**config.mk**
```make
export PLATFORM = asap7
export DESIGN_NAME = mem_line_initiator
export DESIGN_NICKNAME = d
export VERILOG_FILES = /design/src/rtl/mem_line_initiator.sv
export SDC_FILE = /design/constraint.sdc
export NUM_CORES = 2
export LEC_CHECK = 0
export BUFFER_PORTS_ARGS = -buffer_cell BUFx2_ASAP7_75t_R
export CORE_AREA = 1 1 47.6 47.8
export CORNER = TC
export CTS_CLUSTER_DIAMETER = 50
export CTS_CLUSTER_SIZE = 20
export DETAILED_ROUTE_END_ITERATION = 8
export DIE_AREA = 0 0 48.6 48.8
export HOLD_SLACK_MARGIN = 10.0
export PLACE_DENSITY = 0.66
export SYNTH_ARGS = -nofsm -noshare
export SYNTH_HDL_FRONTEND = slang
export SYNTH_SLANG_ARGS = --single-unit
```
**constraint.sdc**
```tcl
# times in ps, capacitances in fF
create_clock -name clk -period 281 [get_ports clk]
set_input_delay 56.2 -clock clk [delete_from_list [all_inputs] [get_ports clk]]
set_output_delay 56.2 -clock clk [all_outputs]
set_load 1 [all_outputs]
```
**src/rtl/mem_line_initiator.sv**
```systemverilog
// mem_line_initiator: cache-side initiator for the external memory protocol.
// Takes one cache line read or write, issues a tagged request, then either
// streams the write beats or assembles the tagged read beats into a line.
module mem_line_initiator #(
  parameter int unsigned MEM_DATA_BITS = 128,
  parameter int unsigned MEM_ADDR_BITS = 28,
  parameter int unsigned MEM_TAG_BITS  = 5,
  parameter int unsigned BEATS         = 4,
  parameter int unsigned TIMEOUT       = 1024
) (
  input  logic                                   clk,
  input  logic                                   reset,
  input  logic                                   req_valid,
  output logic                                   req_ready,
  input  logic                                   req_rw,
  input  logic [MEM_ADDR_BITS-1:0]               req_addr,
  input  logic [BEATS*MEM_DATA_BITS-1:0]         req_wdata,
  input  logic [BEATS*MEM_DATA_BITS/8-1:0]       req_wmask,
  output logic                                   resp_valid,
  output logic                                   resp_rw,
  output logic [BEATS*MEM_DATA_BITS-1:0]         resp_data,
  output logic                                   mem_req_valid,
  output logic                                   mem_req_rw,
  output logic [MEM_ADDR_BITS-1:0]               mem_req_addr,
  output logic [MEM_TAG_BITS-1:0]                mem_req_tag,
  input  logic                                   mem_req_ready,
  output logic                                   mem_req_data_valid,
  output logic [MEM_DATA_BITS-1:0]               mem_req_data_bits,
  output logic [MEM_DATA_BITS/8-1:0]             mem_req_data_mask,
  input  logic                                   mem_req_data_ready,
  input  logic                                   mem_resp_valid,
  input  logic [MEM_TAG_BITS-1:0]                mem_resp_tag,
  input  logic [MEM_DATA_BITS-1:0]               mem_resp_data,
  output logic                                   err_tag,
  output logic                                   err_timeout
);

  localparam int unsigned MASK_BITS = MEM_DATA_BITS / 8;
  localparam int unsigned BEAT_W    = (BEATS > 1) ? $clog2(BEATS) : 1;
  localparam int unsigned WAIT_W    = (TIMEOUT > 0) ? $clog2(TIMEOUT + 1) : 1;

  typedef enum logic [2:0] {
    S_IDLE  = 3'd0,
    S_REQ   = 3'd1,
    S_WDATA = 3'd2,
    S_RRESP = 3'd3,
    S_DONE  = 3'd4
  } state_t;

  state_t                                  r_state;
  state_t                                  w_next;
  logic                                    r_rw;
  logic [MEM_ADDR_BITS-1:0]                r_addr;
  logic [BEATS-1:0][MEM_DATA_BITS-1:0]     r_wdata;
  logic [BEATS-1:0][MASK_BITS-1:0]         r_wmask;
  logic [BEATS-1:0][MEM_DATA_BITS-1:0]     r_rdata;
  logic [MEM_TAG_BITS-1:0]                 r_tag_ctr;
  logic [MEM_TAG_BITS-1:0]                 r_cur_tag;
  logic [BEAT_W-1:0]                       r_beat_cnt;
  logic [WAIT_W-1:0]                       r_wait_cnt;
  logic                                    r_err_tag;
  logic                                    r_err_timeout;

  logic                                    w_accept;
  logic                                    w_beat_last;
  logic                                    w_resp_hit;
  logic                                    w_timeout;

  // Shared qualifiers for the FSM and datapath
  always_comb begin
    w_accept    = req_valid && (r_state == S_IDLE);
    w_beat_last = (r_beat_cnt == BEAT_W'(BEATS - 1));
    w_resp_hit  = mem_resp_valid && (r_state == S_RRESP) && (mem_resp_tag == r_cur_tag);
    // A final matching beat on the timeout cycle still completes the line cleanly
    w_timeout   = (TIMEOUT != 0) && (r_state == S_RRESP) &&
                  (r_wait_cnt == WAIT_W'(TIMEOUT)) && !(w_resp_hit && w_beat_last);
  end

  // State register
  always_ff @(posedge clk) begin
    if (reset) r_state <= S_IDLE;
    else       r_state <= w_next;
  end

  // Next-state and state-decoded outputs
  always_comb begin
    w_next             = r_state;
    req_ready          = 1'b0;
    mem_req_valid      = 1'b0;
    mem_req_data_valid = 1'b0;
    mem_req_data_mask  = '0;
    resp_valid         = 1'b0;
    case (r_state)
      S_IDLE: begin
        req_ready = 1'b1;
        if (req_valid) w_next = S_REQ;
      end
      S_REQ: begin
        mem_req_valid = 1'b1;
        if (mem_req_ready) w_next = r_rw ? S_WDATA : S_RRESP;
      end
      S_WDATA: begin
        mem_req_data_valid = 1'b1;
        mem_req_data_mask  = r_wmask[r_beat_cnt];
        if (mem_req_data_ready && w_beat_last) w_next = S_DONE;
      end
      S_RRESP: begin
        if ((w_resp_hit && w_beat_last) || w_timeout) w_next = S_DONE;
      end
      S_DONE: begin
        resp_valid = 1'b1;
        w_next     = S_IDLE;
      end
      default: w_next = S_IDLE;
    endcase
  end

  // Request latch, tag/beat/wait counters, read line assembly, sticky errors
  always_ff @(posedge clk) begin
    if (reset) begin
      r_rw          <= 1'b0;
      r_addr        <= '0;
      r_wdata       <= '0;
      r_wmask       <= '0;
      r_rdata       <= '0;
      r_tag_ctr     <= '0;
      r_cur_tag     <= '0;
      r_beat_cnt    <= '0;
      r_wait_cnt    <= '0;
      r_err_tag     <= 1'b0;
      r_err_timeout <= 1'b0;
    end else begin
      if (w_accept) begin
        r_rw      <= req_rw;
        r_addr    <= req_addr;
        r_wdata   <= req_wdata;
        r_wmask   <= req_wmask;
        r_rdata   <= '0;
        r_cur_tag <= r_tag_ctr;
      end
      if ((r_state == S_REQ) && mem_req_ready) begin
        r_tag_ctr  <= r_tag_ctr + MEM_TAG_BITS'(1);
        r_beat_cnt <= '0;
        r_wait_cnt <= '0;
      end
      if ((r_state == S_WDATA) && mem_req_data_ready) begin
        r_beat_cnt <= r_beat_cnt + BEAT_W'(1);
      end
      if (r_state == S_RRESP) begin
        r_wait_cnt <= r_wait_cnt + WAIT_W'(1);
      end
      if (w_resp_hit) begin
        r_rdata[r_beat_cnt] <= mem_resp_data;
        r_beat_cnt          <= r_beat_cnt + BEAT_W'(1);
      end
      if (mem_resp_valid && !w_resp_hit) r_err_tag <= 1'b1;
      if (w_timeout) r_err_timeout <= 1'b1;
    end
  end

  // Registered request/response fields
  always_comb begin
    mem_req_rw        = r_rw;
    mem_req_addr      = r_addr;
    mem_req_tag       = r_cur_tag;
    mem_req_data_bits = r_wdata[r_beat_cnt];
    resp_rw           = r_rw;
    resp_data         = r_rdata;
    err_tag           = r_err_tag;
    err_timeout       = r_err_timeout;
  end

endmodule
```
**asap7_excerpts/config.mk**
```make
# Some lines of asap7/config.mk
# The design's config.mk overrides what is set with ?=.
export DONT_USE_CELLS          = *x1p*_ASAP7* *xp*_ASAP7*
export DONT_USE_CELLS          += SDF* ICG*
export IO_PLACER_H             ?= M4
export IO_PLACER_V             ?= M5
export MIN_ROUTING_LAYER       ?= M2
export MIN_CLK_ROUTING_LAYER   ?= M4
export MAX_ROUTING_LAYER       ?= M7
```
**asap7_excerpts/tech.lef**
```lef
# Some lines of asap7/lef/asap7_tech_1x_201209.lef
LAYER M2
  TYPE ROUTING ;
  DIRECTION HORIZONTAL ;
  WIDTH 0.018 ;
  PITCH 0.045 0.036 ;
END M2
LAYER M3
  TYPE ROUTING ;
  DIRECTION VERTICAL ;
  PITCH 0.036 ;
  WIDTH 0.018 ;
END M3
LAYER M4
  TYPE ROUTING ;
  DIRECTION HORIZONTAL ;
  PITCH 0.048 ;
  WIDTH 0.024 ;
END M4
LAYER M5
  TYPE ROUTING ;
  DIRECTION VERTICAL ;
  PITCH 0.048 ;
  WIDTH 0.024 ;
END M5
LAYER M6
  TYPE ROUTING ;
  DIRECTION HORIZONTAL ;
  PITCH 0.064 ;
  WIDTH 0.032 ;
END M6
LAYER M7
  TYPE ROUTING ;
  DIRECTION VERTICAL ;
  PITCH 0.064 ;
  WIDTH 0.032 ;
  TYPE ROUTING ;
  DIRECTION VERTICAL ;
END M7
# Some lines of asap7/lef/asap7sc7p5t_28_R_1x_220121a.lef
SITE asap7sc7p5t
  CLASS CORE ;
  SIZE 0.054 BY 0.270 ;
END asap7sc7p5t
```
**asap7_excerpts/setRC.tcl**
```tcl
# Some lines of asap7/setRC.tcl
# kohm/um and fF/um, for estimates until the routed wires are extracted.
set_layer_rc -layer M2 -resistance 4.62311E-02 -capacitance 1.84542E-01
set_layer_rc -layer M3 -resistance 3.63251E-02 -capacitance 1.53955E-01
set_layer_rc -layer M4 -resistance 2.03083E-02 -capacitance 1.89434E-01
set_layer_rc -layer M5 -resistance 1.93005E-02 -capacitance 1.71593E-01
set_layer_rc -layer M6 -resistance 1.18619E-02 -capacitance 1.76146E-01
set_layer_rc -layer M7 -resistance 1.25311E-02 -capacitance 1.47030E-01
set_wire_rc -signal -resistance 3.23151E-02 -capacitance 1.73323E-01
set_wire_rc -clock -resistance 5.13971E-02 -capacitance 1.44549E-01
```
**asap7_excerpts/cells.lib**
```liberty
/* Excerpt of the cell library that the flow read, with its values unchanged. Cells: for some kinds
   of gate, the type with the most total area after synthesis. It also covers part of the worst
   setup path after synthesis. Delay tables are given for some arcs of that path, cut to the rows
   and columns near its slews and loads. Where several tables fit an arc's edges, the slowest sets
   its delay; tables that set no delay on this path are left out. Units and nominal conditions, the
   same in each file, are given once. Other cells, attributes and tables are omitted. */
/* asap7/lib/NLDM/asap7sc7p5t_INVBUF_RVT_TT_nldm_220122.lib.gz */
library (asap7sc7p5t_INVBUF_RVT_TT_nldm_211120) {
  delay_model : table_lookup;
  capacitive_load_unit (1,ff);
  leakage_power_unit : "1pW";
  time_unit : "1ps";
  voltage_unit : "1V";
  input_threshold_pct_fall : 50;
  input_threshold_pct_rise : 50;
  nom_temperature : 25;
  nom_voltage : 0.7;
  output_threshold_pct_fall : 50;
  output_threshold_pct_rise : 50;
  slew_lower_threshold_pct_fall : 10;
  slew_lower_threshold_pct_rise : 10;
  slew_upper_threshold_pct_fall : 90;
  slew_upper_threshold_pct_rise : 90;
  operating_conditions (PVT_0P7V_25C) {
    process : 1;
    temperature : 25;
    voltage : 0.7;
  }
  lu_table_template (delay_template_7x7_x1) {
    variable_1 : input_net_transition;
    variable_2 : total_output_net_capacitance;
  }
  cell (BUFx2_ASAP7_75t_R) {
    area : 0.0729;
    pin (Y) {
      direction : output;
      function : "A";
      timing () {
        related_pin : "A";
        timing_sense : positive_unate;
        timing_type : combinational;
        cell_rise (delay_template_7x7_x1) {
          index_1 ("10, 20, 40");
          index_2 ("2.88, 5.76, 11.52");
          values ( \
            "22.2233, 28.3809, 39.8884", \
            "25.515, 31.5351, 43.0399", \
            "31.04, 37.1229, 48.6769" \
          );
        }
      }
    }
    pin (A) {
      direction : input;
      capacitance : 0.534279;
      rise_capacitance : 0.534279;
      fall_capacitance : 0.53423;
    }
  }
}
/* asap7/lib/NLDM/asap7sc7p5t_OA_RVT_TT_nldm_211120.lib.gz */
library (asap7sc7p5t_OA_RVT_TT_nldm_211120) {
  lu_table_template (delay_template_7x7_x1) {
    variable_1 : input_net_transition;
    variable_2 : total_output_net_capacitance;
  }
  cell (OA211x2_ASAP7_75t_R) {
    area : 0.11664;
    leakage_power () {
      value : 158.446;
    }
    pin (Y) {
      direction : output;
      function : "(A1 * B * C) + (A2 * B * C)";
      timing () {
        related_pin : "B";
        timing_sense : positive_unate;
        timing_type : combinational;
        when : "(A1 * A2 * C)";
        cell_fall (delay_template_7x7_x1) {
          index_1 ("5, 10, 20");
          index_2 ("1.44, 2.88");
          values ( \
            "35.09, 39.0991", \
            "36.8354, 40.8781", \
            "40.1358, 44.159" \
          );
        }
      }
    }
    pin (A1) {
      direction : input;
      capacitance : 0.488092;
      rise_capacitance : 0.483123;
      fall_capacitance : 0.488092;
    }
    pin (A2) {
      direction : input;
      capacitance : 0.516908;
      rise_capacitance : 0.516651;
      fall_capacitance : 0.516908;
    }
    pin (B) {
      direction : input;
      capacitance : 0.393812;
      rise_capacitance : 0.393812;
      fall_capacitance : 0.387549;
    }
    pin (C) {
      direction : input;
      capacitance : 0.404454;
      rise_capacitance : 0.404454;
      fall_capacitance : 0.395856;
    }
  }
  cell (OA21x2_ASAP7_75t_R) {
    area : 0.10206;
    pin (Y) {
      direction : output;
      function : "(A1 * B) + (A2 * B)";
      timing () {
        related_pin : "A2";
        timing_sense : positive_unate;
        timing_type : combinational;
        cell_fall (delay_template_7x7_x1) {
          index_1 ("10, 20");
          index_2 ("1.44, 2.88");
          values ( \
            "25.1128, 28.5773", \
            "28.2634, 31.7266" \
          );
        }
      }
    }
    pin (A1) {
      direction : input;
      capacitance : 0.554684;
      rise_capacitance : 0.547145;
      fall_capacitance : 0.554684;
    }
    pin (A2) {
      direction : input;
      capacitance : 0.584891;
      rise_capacitance : 0.583924;
      fall_capacitance : 0.584891;
    }
    pin (B) {
      direction : input;
      capacitance : 0.572654;
      rise_capacitance : 0.572654;
      fall_capacitance : 0.565111;
    }
  }
}
/* asap7/lib/NLDM/asap7sc7p5t_SEQ_RVT_TT_nldm_220123.lib */
library (asap7sc7p5t_SEQ_RVT_TT_nldm_220123) {
  lu_table_template (delay_template_7x7) {
    variable_1 : input_net_transition;
    variable_2 : total_output_net_capacitance;
  }
  cell (DFFHQNx1_ASAP7_75t_R) {
    area : 0.2916;
    leakage_power () {
      value : 229.737;
    }
    pin (QN) {
      direction : output;
      function : "IQN";
      timing () {
        related_pin : "CLK";
        timing_sense : non_unate;
        timing_type : rising_edge;
        cell_rise (delay_template_7x7) {
          index_1 ("5, 10");
          index_2 ("0.72, 1.44");
          values ( \
            "46.8856, 51.7585", \
            "48.6113, 53.4897" \
          );
        }
      }
    }
    pin (CLK) {
      direction : input;
      capacitance : 0.474736;
      rise_capacitance : 0.474467;
      fall_capacitance : 0.474736;
    }
    pin (D) {
      direction : input;
      capacitance : 0.558822;
      rise_capacitance : 0.558822;
      fall_capacitance : 0.555706;
    }
    ff (IQN,IQNN) {
      clocked_on : "CLK";
      next_state : "!D";
    }
  }
}
/* asap7/lib/NLDM/asap7sc7p5t_SIMPLE_RVT_TT_nldm_211120.lib.gz */
library (asap7sc7p5t_SIMPLE_RVT_TT_nldm_211120) {
  lu_table_template (delay_template_7x7_x1) {
    variable_1 : input_net_transition;
    variable_2 : total_output_net_capacitance;
  }
  cell (NAND2x1_ASAP7_75t_R) {
    area : 0.08748;
    leakage_power () {
      value : 91.2355;
    }
    pin (Y) {
      direction : output;
      function : "(!A) + (!B)";
      timing () {
        related_pin : "B";
        timing_sense : negative_unate;
        timing_type : combinational;
        cell_fall (delay_template_7x7_x1) {
          index_1 ("40, 80");
          index_2 ("0.72, 1.44");
          values ( \
            "12.9037, 16.8992", \
            "15.9811, 21.3879" \
          );
        }
      }
    }
    pin (A) {
      direction : input;
      capacitance : 0.990183;
      rise_capacitance : 0.990183;
      fall_capacitance : 0.953971;
    }
    pin (B) {
      direction : input;
      capacitance : 0.990331;
      rise_capacitance : 0.988843;
      fall_capacitance : 0.990331;
    }
  }
}
```
## Word-level counts from Yosys, hierarchy flattened

Index checks and enable logic that the tools add are counted.

- Flip-flop bits (word level): 1145
- Input port bits: 744
- Output and inout bits: 697

- $add $sub $neg: 3
- Magnitude comparators: 2
- Equal/unequal tests: 11
- Multiplexer cells: 26
- Reduce and logical (&&, ||, !) cells: 18

Operator list:

| cell | number |
|---|---|
| 512-bit two-way mux | 3 |
| 512-bit bitwise mux | 1 |
| 128-bit binary-select mux with 2-bit select | 1 |
| 128-bit demux with 2-bit select | 1 |
| 128-bit two-way mux | 2 |
| 16-bit binary-select mux with 2-bit select | 1 |
| 16-bit two-way mux | 2 |
| 11-bit two-way mux | 2 |
| 3-bit two-way mux | 4 |
| 3-bit case mux with 4 select lines | 1 |
| 11-bit by 1-bit adder with 11-bit output, second input constant | 1 |
| 11-bit equality test, second input constant | 1 |
| 1-bit logical AND | 11 |
| 3-bit by 2-bit equality test with 1-bit output, second input constant | 2 |
| 2-bit two-way mux | 3 |
| 2-bit != test, second input constant | 3 |
| 5-bit by 1-bit adder with 5-bit output, second input constant | 1 |
| 5-bit equality test | 1 |
| 1-bit two-way mux | 5 |
| 4-bit AND reduction | 1 |
| 3-bit by 1-bit equality test with 1-bit output, second input constant | 1 |
| 3-bit equality test, second input constant | 1 |
| 3-bit zero test | 1 |
| 2-bit by 3-bit < comparator with 1-bit output, second input constant | 1 |
| 8 further kinds | 9 |

## Logic depth before layout (Yosys ltp)

- Depth after elaboration: 9
- Mapped depth: 9
- Gate-level depth less buffers: 5

## Worst setup path after synthesis

Ideal clock, no wire load.

- Kind: register to output
- From: register r_beat_cnt[0]
- To: output port mem_req_data_mask[15]
- Arrival time: 251.1 ps
- Data required time: 224.8 ps
- Path slack: -26.3 ps
- Cell stages (with the launch flop): 8
- Cells stage by stage: DFFHQNx1 BUFx2 BUFx2 BUFx2 BUFx2 NAND2x1 OA211x2 OA21x2

- Cells in the longest elaborated chain, start to end: 3

Ends and longest elaborated chain:

| element | line | RTL |
|---|---|---|
| start: declaration | 59 | `logic [BEAT_W-1:0] r_beat_cnt;` |
| start signal: assignment | 147 | `r_beat_cnt <= r_beat_cnt + BEAT_W'(1);` |
| start signal: assignment | 154 | `r_beat_cnt <= r_beat_cnt + BEAT_W'(1);` |
| 16-bit binary-select mux with 2-bit select | 104 | `mem_req_data_mask = r_wmask[r_beat_cnt];` |
| 16-bit two-way mux (not written as such) | 104 |  |
| 16-bit two-way mux | 93 | `case (r_state)` |
| end: declaration | 29 | `output logic [MEM_DATA_BITS/8-1:0] mem_req_data_mask,` |

No other way between the ends. The select of a mux whose other input is x is not followed.

## Worst setup path after layout

- From: register r_beat_cnt[0]
- To: output port mem_req_data_bits[61]

- Cells in the longest elaborated chain, start to end: 2

Ends and longest elaborated chain:

| element | line | RTL |
|---|---|---|
| 128-bit binary-select mux with 2-bit select | 166 | `mem_req_data_bits = r_wdata[r_beat_cnt];` |
| 128-bit two-way mux (not written as such) | 166 |  |
| end: declaration | 28 | `output logic [MEM_DATA_BITS-1:0] mem_req_data_bits,` |

No other way between the ends. The select of a mux whose other input is x is not followed.

## Cells and area after synthesis, for the excerpt's cell types

Instances and area:

| cell | number | area of all instances (µm²) |
|---|---|---|
| DFFHQNx1 | 1145 | 333.882 |
| OA211x2 | 773 | 90.163 |
| NAND2x1 | 974 | 85.206 |
| BUFx2 | 478 | 34.846 |
| OA21x2 | 22 | 2.245 |
| other types (21) | 2738 | 219.400 |
| total | 6130 | 765.742 |

## Worst setup path after synthesis, arc by arc

Ideal clock, no wire load.

- Kind: register to output
- Launch clock arrival: 0.0 ps

Arcs:

| cell | pins | edges | input transition (ps) | fanout | load (fF) | cell delay (ps) |
|---|---|---|---|---|---|---|
| DFFHQNx1 | CLK -> QN | rise -> rise | 0.0 | 1 | 0.53 | 43.9 |
| BUFx2 | A -> Y | rise -> rise | 16.1 | 7 | 5.06 | 28.8 |
| BUFx2 | A -> Y | rise -> rise | 26.0 | 10 | 5.34 | 32.3 |
| BUFx2 | A -> Y | rise -> rise | 27.3 | 10 | 5.34 | 32.7 |
| BUFx2 | A -> Y | rise -> rise | 27.4 | 10 | 9.69 | 41.5 |
| NAND2x1 | B -> Y | rise -> fall | 46.0 | 1 | 0.39 | 11.4 |
| OA211x2 | B -> Y | fall -> fall | 13.4 | 1 | 0.58 | 35.6 |
| OA21x2 | A2 -> Y | fall -> fall | 12.7 | 1 | 1.00 | 24.9 |

- Arrival time: 251.1 ps
- Data required time: 224.8 ps
- Path slack: -26.3 ps

==> flow_metrics.py <==
metrics = {
    "worst_hold_path": {
        "hold_path.startpoint": "req_wdata[252]",
        "hp-class": "in -> reg",
        "timing.hold.worst_endpoint": "r_wdata[252]$_SDFFE_PP0P_",
        "timing.hold.worst_path_depth": 4,
    },
    "critical_path": {
        "criticalPathCategory": "reg -> out",
        "worst_r2r_startpoint": "r_beat_cnt[0]$_SDFFE_PP0P_",
        "cp.required_ps": 225,
        "slowest_delay_ps": 73,
        "cpMaxStageDelayCell": "DFFHQNx3_ASAP7_75t_R",
        "path_delay_family": "buffers and inverters",
        "crit_path_arrival_time_ps": 361,
        "worst_r2r_endpoint": "resp_data[37]$_SDFF_PP0_",
        "crit_chain": "BUFx6f -> BUFx12f -> BUFx10 -> NAND2x1 -> OA211x2 -> AO21x1 -> BUFx2",
        "critical_path_peak_fanout": 34,
        "critPathLaunchType": "register",
        "cp_num_buf_inv": 4,
        "r2r_cells": 9,
        "ff2ff_setup_slack_ps": -70,
        "worst_setup_path_end_kind": "output pin",
    },
    "cells_and_area": {
        "final_net_count": 9732,
        "drive_above_1_share": 0.512,
        "sequential_cell_area_um2": 334,
        "n_fill_cell": 9692,
        "syn2layout_area_growth_pct": 35.9,
        "final_cell_area_um2": 1040,
        "total_area_of_multi_input_combinational_cells_um2": 358,
        "antennaDiodeCount": 0,
    },
    "drt": {
        "routed.top_layer": "M7",
        "drt.antenna.violating_nets": 0,
        "drtIter0Drc": 1648,
        "dr_vias": 69700,
        "drt_pass1_iterations": 5,
        "m3_wirelength_mm": 12.5,
        "drcViolationCount": 0,
        "wl_m4_mm": 3.84,
        "detail_route.vias_per_cell": 7.39,
        "routed_wire_length_per_instance_um": 2.81,
        "drt-total-wl_mm": 26.6,
        "route.layer.m2.wl_mm": 9.02,
    },
    "yosys": {
        "netlist_top_cells_count": "DFFHQNx1_ASAP7_75t_R (1,145), NAND2x1_ASAP7_75t_R (974), INVx1_ASAP7_75t_R (855), OA211x2_ASAP7_75t_R (773), OR3x1_ASAP7_75t_R (528)",
        "syn_area_per_cell_um2": 0.125,
        "yosys-top-cells-area": "DFFHQNx1_ASAP7_75t_R (44%), OA211x2_ASAP7_75t_R (12%), NAND2x1_ASAP7_75t_R (11%)",
        "ys_async_sr_fraction": 0,
        "seq_area_frac_synth": 0.436,
        "synthesis.area_um2": 766,
        "yosysWarningCount": 1,
        "syn_inst": 6130,
        "synth_most_common_cell": "DFFHQNx1_ASAP7_75t_R",
        "ys_seq_elements": 1145,
        "synth_top_area_share": 0.436,
        "yosysUniqueCellTypes": 26,
        "ys.flop_type": "DFFHQNx1_ASAP7_75t_R",
        "synth.largest_area_cell": "DFFHQNx1_ASAP7_75t_R",
        "syn_nets": 6874,
    },
    "sta": {
        "final-setup-viol-count": 1211,
        "min_period_ps": 417,
        "clock_skew_ps": 10.9,
        "fmaxAchievable_mhz": 2400,
        "slew-limit-headroom": 0.0395,
        "transition_time_at_the_pin_with_the_least_slew_margin_ps": 307,
        "period_share": 1.49,
        "total_count_of_max_transition_violations_in_the_final_report": 0,
        "final_count_of_hold_timing_violations": 0,
        "setup-tns-final_ps": -57257,
        "layout_setup_ws_ps": -136,
        "unrepaired_setup_endpoints_after_global_routing": "yes",
    },
    "clocking": {
        "cts_inserted_buffers": 67,
        "tritoncts_clock_tree": "built",
        "cts-root-to-sink-buffers": 3,
        "worst_skew_pair.late_latency_ps": 100,
        "root_buffer": "BUFx16f_ASAP7_75t_R",
        "cts.sink_count": 1145,
        "clock_tree.htree_level_count": 3,
        "clk_pin_slew_worst_paths_ps": 21,
    },
    "global_route": {
        "grt_overflow_total": 0,
        "grt_use_total": 0.128,
        "first_global_vias": 62700,
        "grt_start_max_net_pins": 186,
        "grt_pass1_wl_mm": 38.0,
    },
    "power_and_ir_drop": {
        "power.combinational.fraction": 0.195,
        "seq_power_share": 0.456,
        "internal_power_w": 0.00890,
        "irDropWorstVdd_uv": 7930,
        "power.share.switching": 0.256,
        "clkPwrFrac": 0.349,
        "power_leakage_nw": 1050,
        "power_switching_w": 0.00306,
        "power.density_nw_per_um2": 11500,
    },
    "placed_design": {
        "dp_area_um2": 881,
        "place_worst_setup_slack_ps": -62.2,
        "gpl.final_weighted_congestion": 0.607,
        "io_buffers": 1440,
        "hpwlAfterDp_mm": 19.0,
    },
    "floorplanning": {
        "dieArea_um2": 2370,
        "die_y_um": 48.8,
        "floorplan.initialDensity": 0.352,
        "floorplan.rows": 173,
        "floorplan.core_area_um2": 2170,
        "die_x_extent_um": 48.6,
        "io_pins": 1441,
    },
    "run": {
        "max-cap-violations": 0,
    },
    "run_status": {
        "status": "finished with violations",
        "failing_checks": "negative setup slack",
    },
}
flip-flops by register name, summed over array words and instances, names as in the netlist:
signal and flops:
mem_req_rw 1, r_wait_cnt 11, mem_req_addr 28, r_state 3, mem_req_tag 5, r_wdata 512
err_tag 1, resp_data 512, r_wmask 64, err_timeout 1, r_beat_cnt 2, r_tag_ctr 5
worst max-delay path by stage:
stage / from / endpoint / slack (ps) / depth (start not counted)
after floorplan: r_wait_cnt[3]$_SDFFE_PP0P_ / r_wait_cnt[10]$_SDFFE_PP0P_ / -18 / 5
after detailed placement: mem_resp_tag[1] / resp_data[389]$_SDFF_PP0_ / -62 / 9
final: r_beat_cnt[0]$_SDFFE_PP0P_ / mem_req_data_bits[61] / -136 / 7
after global routing: r_beat_cnt[0]$_SDFFE_PP0P_ / mem_req_data_bits[57] / -155 / 7
after global placement: mem_resp_tag[1] / resp_data[262]$_SDFF_PP0_ / -59 / 8
after CTS: r_beat_cnt[0]$_SDFFE_PP0P_ / mem_req_data_bits[40] / -155 / 7
per-stage QoR:
| stage | power, W | hold slack [ps] | util | std cells |
|---|---|---|---|---|
| 3_3_place_gp | 0.00747 | 59.1 | 0.405 | 7741 |
| 3_5_place_dp | 0.00748 | 59.4 | 0.405 | 7741 |
| 6_report | 0.0120 | 20.4 | 0.479 | 9437 |
| 4_1_cts | 0.0119 | 0.700 | 0.477 | 9430 |
| 5_1_grt | 0.0122 | 11.1 | 0.479 | 9437 |
| 2_1_floorplan | 0.00690 | 51.9 | - | 6130 |
logic make-up (layout without fill, tap and decap cells):
family / after synthesis / in the layout / synth area share
AND/OR/NAND/NOR: 2004 / 2004 / 0.231
AO/OA/AOI/OAI: 1582 / 1582 / 0.231
buffers and inverters: 1392 / 4266 / 0.101
flip-flops: 1145 / 1145 / 0.436
XOR/XNOR: 7 / 7 / 0.00147
power by group through the flow:
stage / clock [W] / sequential, W / combinational (W)
floorplan: 0 / 0.00559 / 0.00131
global placement: 0 / 0.00560 / 0.00187
detailed placement: 0 / 0.00560 / 0.00187
CTS: 0.00418 / 0.00546 / 0.00229
global route: 0.00432 / 0.00546 / 0.00242
finish: 0.00418 / 0.00545 / 0.00233
final cells by class:
| type | instances | share of cell area |
|---|---|---|
| multi-input cells | 3593 | 0.344 |
| flip-flops and latches | 1145 | 0.321 |
| clock inverters | 7 | 0.00266 |
| well taps | 433 | 0.0121 |
| clock buffers | 78 | 0.0283 |
| repair buffers | 3326 | 0.256 |
| inverters | 855 | 0.0361 |
placed cells by master, fill, tap and decap left out, types with 2 or more instances in the layout:
master                     n
BUFx4f_ASAP7_75t_R         5
CKINVDCx12_ASAP7_75t_R     4
BUFx4_ASAP7_75t_R          3
BUFx6f_ASAP7_75t_R       132
AO21x2_ASAP7_75t_R         2
OR3x1_ASAP7_75t_R        527
DFFHQNx3_ASAP7_75t_R       2
BUFx10_ASAP7_75t_R        13
BUFx24_ASAP7_75t_R        68
NAND2x2_ASAP7_75t_R       59
BUFx2_ASAP7_75t_R       2986
XOR2x2_ASAP7_75t_R         3
AND4x1_ASAP7_75t_R         3
INVx1_ASAP7_75t_R        852
NOR3x1_ASAP7_75t_R         4
OAI21x1_ASAP7_75t_R        3
NOR2x1_ASAP7_75t_R       137
CKINVDCx20_ASAP7_75t_R     2
OR2x2_ASAP7_75t_R        319
AND5x2_ASAP7_75t_R         3
OA21x2_ASAP7_75t_R        22
OR5x1_ASAP7_75t_R          5
BUFx3_ASAP7_75t_R        151
BUFx12f_ASAP7_75t_R       31
XNOR2x2_ASAP7_75t_R        4
OA211x2_ASAP7_75t_R      773
OR4x1_ASAP7_75t_R          5
AND3x1_ASAP7_75t_R        15
AND5x1_ASAP7_75t_R         3
AND2x2_ASAP7_75t_R         7
NAND2x1_ASAP7_75t_R      915
BUFx8_ASAP7_75t_R          2
BUFx16f_ASAP7_75t_R       13
AOI21x1_ASAP7_75t_R      519
AO21x1_ASAP7_75t_R       260
DFFHQNx1_ASAP7_75t_R    1143
per-layer routing:
| metal | up-vias | track usage |
|---|---|---|
| M7 | - | 0.000209 |
| M6 | 6 | 0 |
| M5 | 10 | 0.0353 |
| M4 | 982 | 0.0485 |
| M3 | 5758 | 0.255 |
| M2 | 37300 | 0.288 |
| M1 | 25700 | - |
worst min-delay path, stage by stage:
cell and delay (ps):
BUFx2_ASAP7_75t_R 15, BUFx2_ASAP7_75t_R 17, BUFx2_ASAP7_75t_R 17, OA211x2_ASAP7_75t_R 30
timing repair:
item	CTS	global route
resized for setup	144	26
setup endpoints to repair	1232	1283
hold buffers	1572	0
cloned	22	4
setup buffers	10	1
endpoints found under the hold margin	1121	0
pin swaps	27	5
No activity file was read; power rests on OpenSTA's default activity.
